File: src/rtl/dgd_tt_pkg.sv
// Shared types and helpers for the truth-table extractor.
// Bit ordering follows the hex convention: vector 0 lands in the table MSB.
package dgd_tt_pkg;

    typedef enum logic [2:0] {
        IDLE,
        DRIVE,
        SAMPLE,
        SAMPLE2,
        FINISH
    } tt_state_e;

    localparam int N_IN_DEF   = 4;
    localparam int SETTLE_DEF = 2;

    function automatic int tt_bit_idx(input int tt_w, input int i);
        return tt_w - 1 - i;
    endfunction

endpackage

File: src/rtl/tt_settle_timer.sv
// Loadable up-counter; tc_o flags the last settle cycle of a vector.
// With SETTLE_CYCLES=0 tc_o is permanently high.
module tt_settle_timer #(
    parameter int SETTLE_CYCLES = 2
) (
    input  logic clk,
    input  logic rst_n,
    input  logic load_i,
    input  logic en_i,
    output logic tc_o
);

    logic [3:0] cnt_q, cnt_d;

    always_comb begin
        cnt_d = cnt_q;
        if (load_i) begin
            cnt_d = '0;
        end else if (en_i) begin
            cnt_d = cnt_q + 4'd1;
        end
    end

    always_ff @(posedge clk or negedge rst_n) begin
        if (!rst_n) begin
            cnt_q <= '0;
        end else begin
            cnt_q <= cnt_d;
        end
    end

    assign tc_o = ({1'b0, cnt_q} + 5'd1) >= 5'(SETTLE_CYCLES);

endmodule

File: src/rtl/tt_extractor.sv
// Sweeps all input vectors into a combinational netlist and rebuilds its hex truth table.
// Define TT_GLITCH_CHECK_EN to double-sample each vector and flag unstable outputs.
//
// state   | meaning
// IDLE    | waiting for start; results held
// DRIVE   | stim held while the netlist settles
// SAMPLE  | dut_out captured into tt
// SAMPLE2 | second capture, compared with the first (glitch check only)
// FINISH  | match / mismatch_cnt computed, done pulsed on exit
module tt_extractor
    import dgd_tt_pkg::*;
#(
    parameter int N_IN          = N_IN_DEF,
    parameter int TT_W          = 2 ** N_IN,
    parameter int SETTLE_CYCLES = SETTLE_DEF
) (
    input  logic                    clk,
    input  logic                    rst_n,
    input  logic                    start,
    input  logic [TT_W-1:0]         expected,
    output logic [N_IN-1:0]         stim,
    input  logic                    dut_out,
    output logic                    busy,
    output logic                    done,
    output logic [TT_W-1:0]         tt,
    output logic                    match,
`ifdef TT_GLITCH_CHECK_EN
    output logic                    unstable,
`endif
    output logic [$clog2(TT_W):0]   mismatch_cnt
);

    localparam int   CNT_W     = $clog2(TT_W) + 1;
    localparam logic [N_IN:0] LAST_IDX = (N_IN + 1)'(TT_W - 1);
    localparam bit   NO_SETTLE = (SETTLE_CYCLES == 0);

    tt_state_e          state_q, state_d;
    logic [N_IN:0]      idx_q, idx_d;
    logic [TT_W-1:0]    tt_q, tt_d;
    logic [TT_W-1:0]    exp_q, exp_d;
    logic               busy_q, busy_d;
    logic               done_q, done_d;
    logic               match_q, match_d;
    logic [CNT_W-1:0]   mcnt_q, mcnt_d;
`ifdef TT_GLITCH_CHECK_EN
    logic               unstable_q, unstable_d;
`endif

    logic               tmr_load, tmr_en, tmr_tc;
    logic               advance;
    logic [N_IN-1:0]    bit_idx;
    logic [TT_W-1:0]    diff;
    logic [CNT_W-1:0]   popcnt;

    tt_settle_timer #(
        .SETTLE_CYCLES(SETTLE_CYCLES)
    ) u_timer (
        .clk    (clk),
        .rst_n  (rst_n),
        .load_i (tmr_load),
        .en_i   (tmr_en),
        .tc_o   (tmr_tc)
    );

    assign bit_idx = N_IN'(tt_bit_idx(TT_W, int'(idx_q)));
    assign diff    = tt_q ^ exp_q;

    always_comb begin
        popcnt = '0;
        for (int k = 0; k < TT_W; k++) begin
            popcnt = popcnt + CNT_W'(diff[k]);
        end
    end

    always_comb begin
        state_d  = state_q;
        idx_d    = idx_q;
        tt_d     = tt_q;
        exp_d    = exp_q;
        busy_d   = busy_q;
        done_d   = 1'b0;
        match_d  = match_q;
        mcnt_d   = mcnt_q;
        tmr_load = 1'b0;
        tmr_en   = 1'b0;
        advance  = 1'b0;
`ifdef TT_GLITCH_CHECK_EN
        unstable_d = unstable_q;
`endif
        case (state_q)
            IDLE: begin
                if (start) begin
                    exp_d    = expected;
                    tt_d     = '0;
                    idx_d    = '0;
                    busy_d   = 1'b1;
                    match_d  = 1'b0;
                    mcnt_d   = '0;
                    tmr_load = 1'b1;
`ifdef TT_GLITCH_CHECK_EN
                    unstable_d = 1'b0;
`endif
                    state_d  = NO_SETTLE ? SAMPLE : DRIVE;
                end
            end
            DRIVE: begin
                tmr_en = 1'b1;
                if (tmr_tc) begin
                    state_d = SAMPLE;
                end
            end
            SAMPLE: begin
                tt_d[bit_idx] = dut_out;
`ifdef TT_GLITCH_CHECK_EN
                state_d = SAMPLE2;
`else
                advance = 1'b1;
`endif
            end
`ifdef TT_GLITCH_CHECK_EN
            SAMPLE2: begin
                if (dut_out != tt_q[bit_idx]) begin
                    unstable_d = 1'b1;
                end
                advance = 1'b1;
            end
`endif
            FINISH: begin
                done_d  = 1'b1;
                busy_d  = 1'b0;
                mcnt_d  = popcnt;
`ifdef TT_GLITCH_CHECK_EN
                match_d = (diff == '0) && !unstable_q;
`else
                match_d = (diff == '0);
`endif
                state_d = IDLE;
            end
            default: state_d = IDLE;
        endcase

        // stim stays on the last vector through FINISH and IDLE
        if (advance) begin
            if (idx_q == LAST_IDX) begin
                state_d = FINISH;
            end else begin
                idx_d    = idx_q + 1'b1;
                tmr_load = 1'b1;
                state_d  = NO_SETTLE ? SAMPLE : DRIVE;
            end
        end
    end

    always_ff @(posedge clk or negedge rst_n) begin
        if (!rst_n) begin
            state_q <= IDLE;
            idx_q   <= '0;
            tt_q    <= '0;
            exp_q   <= '0;
            busy_q  <= 1'b0;
            done_q  <= 1'b0;
            match_q <= 1'b0;
            mcnt_q  <= '0;
`ifdef TT_GLITCH_CHECK_EN
            unstable_q <= 1'b0;
`endif
        end else begin
            state_q <= state_d;
            idx_q   <= idx_d;
            tt_q    <= tt_d;
            exp_q   <= exp_d;
            busy_q  <= busy_d;
            done_q  <= done_d;
            match_q <= match_d;
            mcnt_q  <= mcnt_d;
`ifdef TT_GLITCH_CHECK_EN
            unstable_q <= unstable_d;
`endif
        end
    end

    assign stim         = idx_q[N_IN-1:0];
    assign busy         = busy_q;
    assign done         = done_q;
    assign tt           = tt_q;
    assign match        = match_q;
    assign mismatch_cnt = mcnt_q;
`ifdef TT_GLITCH_CHECK_EN
    assign unstable     = unstable_q;
`endif

endmodule

File: config.mk
export PLATFORM = ihp-sg13g2
export DESIGN_NAME = tt_extractor
export DESIGN_NICKNAME = d
export VERILOG_FILES = /design/src/rtl/dgd_tt_pkg.sv /design/src/rtl/tt_settle_timer.sv /design/src/rtl/tt_extractor.sv
export SDC_FILE = /design/constraint.sdc
export NUM_CORES = 1
export LEC_CHECK = 0
export BUFFER_PORTS_ARGS = -buffer_cell sg13g2_buf_4
export CORE_MARGIN = 25
export CORE_UTILIZATION = 50
export DETAILED_ROUTE_END_ITERATION = 16
export PLACE_DENSITY = 0.7
export SLEW_MARGIN = 20
export SYNTH_ARGS = -nofsm -noshare
export SYNTH_HDL_FRONTEND = slang
export SYNTH_SLANG_ARGS = --single-unit
File: constraint.sdc
create_clock -name clk -period 2.3 [get_ports clk]
set_input_delay 0.115 -clock clk [delete_from_list [all_inputs] [get_ports clk]]
set_output_delay 0.115 -clock clk [all_outputs]
set_load 0.01 [all_outputs]
# == After elaboration in Yosys (flattened, before gate mapping) ==
# Cells that the tools add are included.
# classes
bitwise,1
eq_ne,8
n_addsub,19
muxes,29
n_reduce_logical,10
n_lt_le_gt_ge,3
# ops
op,count
adder 5 x 1 -> 5 bit,11
case mux 16 bit (2 select lines),1
2-to-1 mux 5 bit,5
bitwise mux 16 bit,1
logical NOT 16 bit,1
2-to-1 mux 16 bit,1
bitwise XOR 16 bit,1
2-to-1 mux 3 bit,4
2-to-1 mux 1 bit,10
case mux 5 bit (2 select lines),1
case mux 3 bit (3 select lines),1
2-to-1 mux 4 bit,2
inequality test 3 bit (second input constant),2
AND reduction 2 bit,3
nonzero test 2 bit,3
adder 4 x 1 -> 5 bit,1
adder 4 x 1 -> 5 bit (second input constant),1
adder 5 x 1 -> 5 bit (second input constant),1
== test 5 x 4 -> 1 bit (second input constant),1
>= comparator 5 x 2 -> 1 bit (second input constant),1
< comparator 4 x 5 -> 1 bit (second input constant),1
adder 3 x 1 -> 4 bit,1
adder 4 x 1 -> 4 bit (second input constant),1
demux 1 bit (select 4 bit),1
12 further kinds,14
# totals
wordCells,79
inputBits,20
regBits,52
out_inout_bits,28

# == Logic depth before layout (Yosys ltp) ==
# Gate-level depths: netlist of the first run.
# logic_depth
ltp_word,17
mapped_depth,11
mapped_depth_nobuf,11

# == Hierarchy ==
# From an unflattened synthesis of the first run, not the netlist that was laid out.
# unflattened
cells_unflattened,313
area_unflattened_um2,5334.2
# by_module_without_submodules
mod,cells_per_inst,area_per_inst_um2,instances,seq_area_each_um2
tt_extractor,297,5009.4,1,2351.5
tt_settle_timer,16,324.8,1,196.0

# == Worst setup path after synthesis of the first run ==
# No wires, ideal clock.
# synth_timing
kind,register to register
startpoint,reg tt_q[15] (netlist: tt[15])
endpoint,reg mcnt_q[3] (netlist: mismatch_cnt[3])
setup_ns,0.118
synth_period_minus_slack_ns,1.815
slack_ns,0.485
stages_incl_launch_ff,12
t_required_ns,2.182
path_buffers,0
arrival_time_ns,1.697
cell_sequence,dfrbpq_1 xor2_1 xor2_1 xnor2_1 mux2_2 and4_1 o21ai_1 a21o_1 a22oi_1 a21oi_2 or2_1 and3_1
# synth_via
elab_chain_len,3
# synth_rtl
item,line_no,source
start: declaration,tt_extractor.sv:39,"logic [TT_W-1:0] tt_q, tt_d;"
start signal: assignment,tt_extractor.sv:170,tt_q <= tt_d;
bitwise XOR 16 bit,tt_extractor.sv:66,assign diff = tt_q ^ exp_q;
adder 5 x 1 -> 5 bit,tt_extractor.sv:71,popcnt = popcnt + CNT_W'(diff[k]);
case mux 5 bit (2 select lines),tt_extractor.sv:90,case (state_q)
end signal: assignment,tt_extractor.sv:175,mcnt_q <= mcnt_d;
end: declaration,tt_extractor.sv:44,"logic [CNT_W-1:0] mcnt_q, mcnt_d;"
# No other way between the ends.
# A chain may end at the register's enable or synchronous reset.

# == Worst setup path after layout of the first run ==
# layout_timing
startpoint,reg tt_q[15] (netlist: tt[15])
endpoint,reg mcnt_q[1] (netlist: mismatch_cnt[1])
# Same word-level chain as after synthesis.

==> results.cfg, run 1 <==
[die]
die-area_sq_um = 23200
fp.dieW_um = 152
die_y_um = 152
num_tap_cells = 0
rows = 26
start_util = 0.523
core-area_sq_um = 10000
ioPinCount = 48

[setup_path]
crit_type = flop to flop
cp.arrival_ns = 2.12
path_max_fanout = 5
required_ns = 2.43
regToRegSetupSlack_ns = 0.31
cp-end-kind = flop
cp-start-kind = flop

[grt]
antenna_found_initial = 0
grt_start_max_net_pins = 9
grt_pass1_vias = 2337
grt_overflow_total = 0
grtUsageTotal = 0.0590
grt_pass1_wl_um = 15500

[detailed_routing]
drtIter0Drc = 105
dr.pass1.iters = 4
drc = 0
routedWlPerCell_um = 26.0
wirelength_um = 9700
ant_nets = 0
vias_per_cell = 6.09
vias = 2271

[clocking]
htree_levels = 3
holdBufCountCts = 0
tritoncts = built
clk_root_buffer_cell = buf_4
clkSlewWorstSetupHoldPaths_ns = 0.05
cts_setup_buffers = 0
cts_buffers = 9
clock-sinks = 52
cts_resized = 0
clk_latency_ns = 0.24
cts_buffer_depth = 2

[sta]
maxSlewViolCount = 0
setup_violations = 0
worstMarginPinSlew_ns = 0.413
fin_crit_ns = 1.99
clock.fmax_ghz = 0.502
fin_skew_ns = 0.00411
hold_viol = 0
setup_tns_ns = 0
finalCritPeriodShare = 0.865
maxSlewHeadroom = 0.835
rsz0062_at_grt = no
fanout_violations = 0

[synth]
synth-seq-area-share = 0.487
synthTopCellsByArea = dfrbpq_1 (49%), xnor2_1 (6.9%), o21ai_1 (5.9%)
syn_area_sq_um = 5230
synth_top_area_share = 0.487
yosys_warnings = 1
ys_ff_latch = 52
avgSynthCellArea_sq_um = 17.0
synth_common_cells = dfrbpq_1 (52), nand2_1 (36), o21ai_1 (34)
post-synth-top-count-cell = dfrbpq_1
yosys_most_used_dff = dfrbpq_1
syn_inst = 308
synth.distinct_cells = 29
yosysTopAreaCell = dfrbpq_1
syn_nets = 328

[worst_hold_path]
hp-class = input pin to flop

[cells_and_area]
fillers = 528
final_cell_area_sq_um = 6100
nNetsFinal = 391
diodes = 0
area_growth_pct = 16.6
final_cells = 373
drive_above_1_share = 0.164

[placement]
dp.cells = 360
hpwl_um = 7920
gp_congestion = 0.462
placedInstanceArea_sq_um = 5950
io_buffers = 47

[run_status]
status = complete, no violations

[job]
maxCapViolCount = 0
## critical path: stages, from the launching register on
cell,delay [ns]
dfrbpq_1,0.22
xor2_1,0.19
xor2_1,0.16
xnor2_1,0.24
mux2_2,0.25
a22oi_1,0.13
o21ai_1,0.13
a21o_1,0.16
a221oi_1,0.16
xnor2_1,0.13
a21o_1,0.12
## metal layers
metal / track usage / up-vias / wire (um) / share of wire
Metal5: 0 / - / 0 / 0
Metal4: 0 / 0 / 201 / 0.021
Metal3: 0.0837 / 45 / 3860 / 0.40
Metal2: 0.161 / 997 / 5640 / 0.58
Metal1: - / 1229 / - / -
## worst paths after layout
| check | start | endpoint | depth (start not counted) |
|---|---|---|---|
| max | tt[15]$_DFFE_PN0P_ | mismatch_cnt[1]$_DFFE_PN0P_ | 10 |
| min | expected[9] | exp_q[9]$_DFFE_PN0P_ | 2 |
| min reg2reg | mismatch_cnt[2]$_DFFE_PN0P_ | mismatch_cnt[2]$_DFFE_PN0P_ | 2 |
| max reg2reg | tt[15]$_DFFE_PN0P_ | mismatch_cnt[1]$_DFFE_PN0P_ | 10 |
| max in group asynchronous | rst_n | exp_q[8]$_DFFE_PN0P_ | 3 |
| min in group asynchronous | rst_n | state_q[0]$_DFFE_PN0P_ | 1 |
## area by class of cell
class / count / area [sq um] / area share
Inverter: 4 / 21.8 / 0.00357
Sequential cell: 52 / 2550 / 0.417
Multi-Input combinational cell: 240 / 2570 / 0.422
Timing Repair Buffer: 64 / 806 / 0.132
Clock inverter: 4 / 21.8 / 0.00357
Clock buffer: 9 / 131 / 0.0214
## flip-flops by register name (all words and copies together), names as in the netlist
name           count
exp_q             16
u_timer.cnt_q      4
mismatch_cnt       5
done               1
idx_q              5
state_q            3
tt                16
busy               1
match              1
## stage by stage
step                      hold slack (ns)  setup WS (ns)  utilization
after floorplan                     0.212          0.485            -
after global placement              0.279          0.410        0.595
after detailed placement            0.278          0.334        0.595
after CTS                          0.0546          0.312        0.610
after global routing               0.0359          0.145        0.610
final                              0.0649          0.310        0.610
## kinds of logic (layout without fill, tap and decap cells)
kind of cell,after synthesis,after routing,share of synthesized area
multiplexers,18,18,0.0631
flip-flops,52,52,0.487
AO/OA/AOI/OAI,57,57,0.108
XOR/XNOR,39,39,0.108
AND/OR/NAND/NOR,126,126,0.213
buffers and inverters,16,81,0.0212
## cells in the final DEF (no fill, tap or decap), drive strengths merged
cell     n
mux2    18
xor2    14
or3      3
xnor2   25
a21oi    9
nand2b   7
nor4     3
buf     73
a21o     8
and4     3
a221oi   1
a22oi    5
and2    10
nand2   36
nand3   26
nor3     6
nor2b   10
nor2    10
nand3b   1
and3     2
nand4    3
inv      8
dfrbpq  52
or2      6
o21ai   34
Power of run 1 is left out: the tool's default activity adds up to more than one toggle a clock period on the data nets, which glitch-free logic cannot reach.
==> run 2, diff against run 1 <==
--- a/config.mk
+++ b/config.mk
@@ -8,8 +8,9 @@
 export BUFFER_PORTS_ARGS = -buffer_cell sg13g2_buf_4
 export CORE_MARGIN = 25
 export CORE_UTILIZATION = 50
+export CTS_CLUSTER_SIZE = 6
 export DETAILED_ROUTE_END_ITERATION = 16
-export PLACE_DENSITY = 0.7
+export PLACE_DENSITY = 0.77
 export SLEW_MARGIN = 20
 export SYNTH_ARGS = -nofsm -noshare
 export SYNTH_HDL_FRONTEND = slang
==> results.cfg, run 2 (same netlist as run 1, synthesis figures left out) <==
[run_status]
status = complete, no violations

[job]
maxCapViolCount = 0

[sta]
fin_crit_ns = 1.98
rsz0062_at_grt = no
maxSlewHeadroom = 0.853
clock.fmax_ghz = 0.504
finalCritPeriodShare = 0.863
setup_tns_ns = 0
maxSlewViolCount = 0
setup_violations = 0
fin_skew_ns = 0.00449
holdWs_ns = 0.0683
fanout_violations = 0
hold_viol = 0
worstMarginPinSlew_ns = 0.369

[cells_and_area]
drive_above_1_share = 0.164
area_growth_pct = 16.6
final_common_cell = buf_4
diodes = 0
final_cell_area_sq_um = 6100
fillers = 517
final_cells = 373
layout_common_cells = buf_4 (56), dfrbpq_1 (52), nand2_1 (36)
nNetsFinal = 391

[detailed_routing]
routedWlPerCell_um = 26.4
wirelength_um = 9850
dr.pass1.iters = 4
vias_per_cell = 6.16
ant_nets = 0
vias = 2298
drc = 0
drtIter0Drc = 220

[worst_hold_path]
min-delay-start = expected[11]
hold_end = exp_q[11]$_DFFE_PN0P_
hp-class = input pin to flop
holdPathStages = 2

[grt]
grtUsageTotal = 0.0595
grt_start_max_net_pins = 9
grt_overflow_total = 0
antenna_found_initial = 0
grt_pass1_vias = 2485
grt_pass1_wl_um = 15800

[die]
die_y_um = 152
num_tap_cells = 0
die-area_sq_um = 23200
fp.dieW_um = 152
rows = 26
start_util = 0.523
core-area_sq_um = 10000
ioPinCount = 48

[setup_path]
crit_chain = xor2_1, xor2_1, xnor2_1, mux2_2, and4_1, o21ai_1, a21o_1, a22oi_1, a21oi_2, or2_1, and3_1
cp-end-kind = flop
cp_common_cell = xor2_1
r2r_start = tt[15]$_DFFE_PN0P_
reg2reg_depth = 11
crit_buf_inv = 0
critPathSlowestCell = mux2_2
cp_top_family = XOR/XNOR gates
timing.rr.end = mismatch_cnt[3]$_DFFE_PN0P_
regToRegSetupSlack_ns = 0.32
crit_start = tt[15]$_DFFE_PN0P_
cp.arrival_ns = 2.11
path_max_fanout = 5
crit_type = flop to flop
cpPeakStageDelay_ns = 0.24
required_ns = 2.42
cp-start-kind = flop

[placement]
hpwl_um = 7940
io_buffers = 47
placedInstanceArea_sq_um = 5950
dp.cells = 360
gp_congestion = 0.486

[clocking]
clock-sinks = 52
holdBufCountCts = 0
htree_levels = 3
clk_latency_ns = 0.23
clkSlewWorstSetupHoldPaths_ns = 0.05
cts_buffer_depth = 2
tritoncts = built
cts_buffers = 9
cts_setup_buffers = 0
clk_root_buffer_cell = buf_4
cts_resized = 0
==> run 2: cell counts in the layout (fill, tap and decap cells not counted) <==
No cell type changed its count.
==> run 2: area by class of cell <==
type	instances	area, sq um	area share
repair buffers	64	806	0.132
inverters	4	21.8	0.00357
clock buffers	9	131	0.0214
clock inverters	4	21.8	0.00357
flip-flops and latches	52	2550	0.417
multi-input cells	240	2570	0.422
==> run 2: metrics by stage <==
stage | utilization | setup slack [ns]
final | 0.610 | 0.316
after floorplan | - | 0.485
after detailed placement | 0.595 | 0.359
after global placement | 0.595 | 0.424
after global routing | 0.610 | 0.177
after CTS | 0.610 | 0.342
==> run 2: worst max-delay path by stage <==
stage,to,depth (start not counted),slack (ns)
floorplan,mismatch_cnt[3]$_DFFE_PN0P_,11,0.48
global placement,mismatch_cnt[1]$_DFFE_PN0P_,10,0.42
finish,mismatch_cnt[3]$_DFFE_PN0P_,11,0.32
global route,mismatch_cnt[1]$_DFFE_PN0P_,10,0.18
CTS,mismatch_cnt[1]$_DFFE_PN0P_,10,0.34
detailed placement,mismatch_cnt[1]$_DFFE_PN0P_,10,0.36
==> run 2: layer usage <==
metal	track usage	vias up	wire length (um)	part of all wire
Metal1	-	1230	-	-
Metal3	0.0920	26	4200	0.43
Metal5	0	-	0	0
Metal2	0.153	1042	5540	0.56
Metal4	0	0	106	0.011
==> run 2: worst register-to-register path, stage by stage, from the launching register on <==
cell and delay (ns):
dfrbpq_1 0.21, xor2_1 0.20, xor2_1 0.16, xnor2_1 0.23, mux2_2 0.24, and4_1 0.11, o21ai_1 0.15, a21o_1 0.16
a22oi_1 0.08, a21oi_2 0.12, or2_1 0.10, and3_1 0.11
Power of run 2 is left out for the same reason.
==> run 3, diff against run 2 <==
--- a/config.mk
+++ b/config.mk
@@ -14,4 +14,5 @@
 export SLEW_MARGIN = 20
 export SYNTH_ARGS = -nofsm -noshare
 export SYNTH_HDL_FRONTEND = slang
+export SYNTH_HIERARCHICAL = 1
 export SYNTH_SLANG_ARGS = --single-unit
==> results.cfg, run 3 <==
[detailed_routing]
drtIter0Drc = 181
ant_nets = 0
routed-wl-metal3_um = 4140
vias = 2431
wl_metal2_um = 5700
wl_metal4_um = 195
drc = 0
wirelength_um = 10000
vias_per_cell = 6.38
dr.pass1.iters = 4
routedWlPerCell_um = 26.3

[synth]
syn_inst = 313
yosysTopAreaCell = dfrbpq_1
synth.distinct_cells = 30
syn_area_sq_um = 5330
yosys_most_used_dff = dfrbpq_1
avgSynthCellArea_sq_um = 17.0
synth_common_cells = dfrbpq_1 (52), o21ai_1 (31), nand2_1 (28), xnor2_1 (28), nand3_1 (24)
yosys_warnings = 4
ys_ff_latch = 52
synth-seq-area-share = 0.478
synthTopCellsByArea = dfrbpq_1 (48%), xnor2_1 (7.6%), mux2_1 (6.5%)
syn_nets = 333
post-synth-top-count-cell = dfrbpq_1
synth_top_area_share = 0.478

[clocking]
tritoncts = built
cts_buffers = 9
clock-sinks = 52
cts_resized = 0
holdBufCountCts = 0
clkSlewWorstSetupHoldPaths_ns = 0.05
cts_setup_buffers = 0
clk_latency_ns = 0.23
htree_levels = 3
cts_buffer_depth = 2
clk_root_buffer_cell = buf_4

[setup_path]
crit_end = mismatch_cnt[2]$_DFFE_PN0P_
crit_type = flop to flop
cp-end-kind = flop
cp-start-kind = flop
r2r_start = tt[3]$_DFFE_PN0P_
cp.arrival_ns = 2.07
timing.rr.end = mismatch_cnt[2]$_DFFE_PN0P_
reg2reg_depth = 11
required_ns = 2.40
regToRegSetupSlack_ns = 0.33
path_max_fanout = 6
crit_start = tt[3]$_DFFE_PN0P_

[die]
die_y_um = 153
fp.dieW_um = 153
core-area_sq_um = 10100
ioPinCount = 48
start_util = 0.528
rows = 26
die-area_sq_um = 23500
num_tap_cells = 0

[sta]
setup_tns_ns = 0
clock.fmax_ghz = 0.508
holdWs_ns = 0.0700
rsz0062_at_grt = no
maxSlewViolCount = 0
worstMarginPinSlew_ns = 0.532
fin_crit_ns = 1.97
setup_violations = 0
hold_viol = 0
fin_skew_ns = 0.00395
maxSlewHeadroom = 0.788
fanout_violations = 0
finalCritPeriodShare = 0.857

[grt]
antenna_found_initial = 0
grt_start_max_net_pins = 9
grt_overflow_total = 0
grt_pass1_vias = 2398
grtUsageTotal = 0.0587
grt_pass1_wl_um = 15800

[cells_and_area]
layout_common_cells = buf_4 (56), dfrbpq_1 (52), o21ai_1 (31)
nNetsFinal = 399
diodes = 0
area_growth_pct = 16.7
drive_above_1_share = 0.163
final_common_cell = buf_4

[placement]
hpwl_um = 8110
io_buffers = 47
gp_congestion = 0.490

[worst_hold_path]
hp-class = input pin to flop
holdPathStages = 2

[job]
maxCapViolCount = 0

[run_status]
status = complete, no violations
run 3: how the worst min path moves through the flow:
stage                       startpoint                     to  slack (ns)
finish                     expected[5]   exp_q[5]$_DFFE_PN0P_        0.07
global route              expected[15]  exp_q[15]$_DFFE_PN0P_        0.05
CTS                        expected[5]   exp_q[5]$_DFFE_PN0P_        0.06
detailed placement  idx_q[4]$_DFF_PN0_     idx_q[4]$_DFF_PN0_        0.28
global placement    idx_q[4]$_DFF_PN0_     idx_q[4]$_DFF_PN0_        0.27
floorplan                        rst_n       busy$_DFFE_PN0P_        0.21
run 3: kinds of logic (layout without fill, tap and decap cells):
family / Yosys count / in the layout / synth area share
compound gates: 55 / 55 / 0.104
flops: 52 / 52 / 0.478
buf+inv: 20 / 88 / 0.0242
mux: 19 / 19 / 0.0646
xor+xnor: 39 / 39 / 0.106
simple gates: 128 / 128 / 0.223
run 3: through the flow:
stage	instance area [sq um]	std cells	setup slack [ns]	utilization
after floorplan	5330	313	0.556	-
after global placement	6070	368	0.433	0.602
after detailed placement	6070	368	0.375	0.602
after CTS	6230	381	0.363	0.617
after global routing	6230	381	0.192	0.617
final	6230	381	0.330	0.617
run 3: final cells by class:
class	count	area [sq um]
inverter	9	49.0
sequential	52	2550
fill	523	3870
clock inverter	4	21.8
clock buffer	9	131
timing repair buffer	66	820
multi-input combinational	241	2660
run 3: metal layers:
layer	global-route usage	vias to the layer above	part of all wire
Metal5	0	-	0
Metal4	0.000767	0	0.019
Metal3	0.0860	43	0.41
Metal2	0.156	1119	0.57
Metal1	-	1269	-
run 3: critical path: stages (launching register included):
cell,delay (ns)
dfrbpq_1,0.24
xnor2_1,0.25
a21o_1,0.18
nand4_1,0.16
a21o_1,0.16
and4_1,0.11
o21ai_1,0.15
nand3_1,0.17
a22oi_1,0.13
a21oi_2,0.07
xnor2_1,0.11
o21ai_1,0.09
Power of run 3 is left out for the same reason.
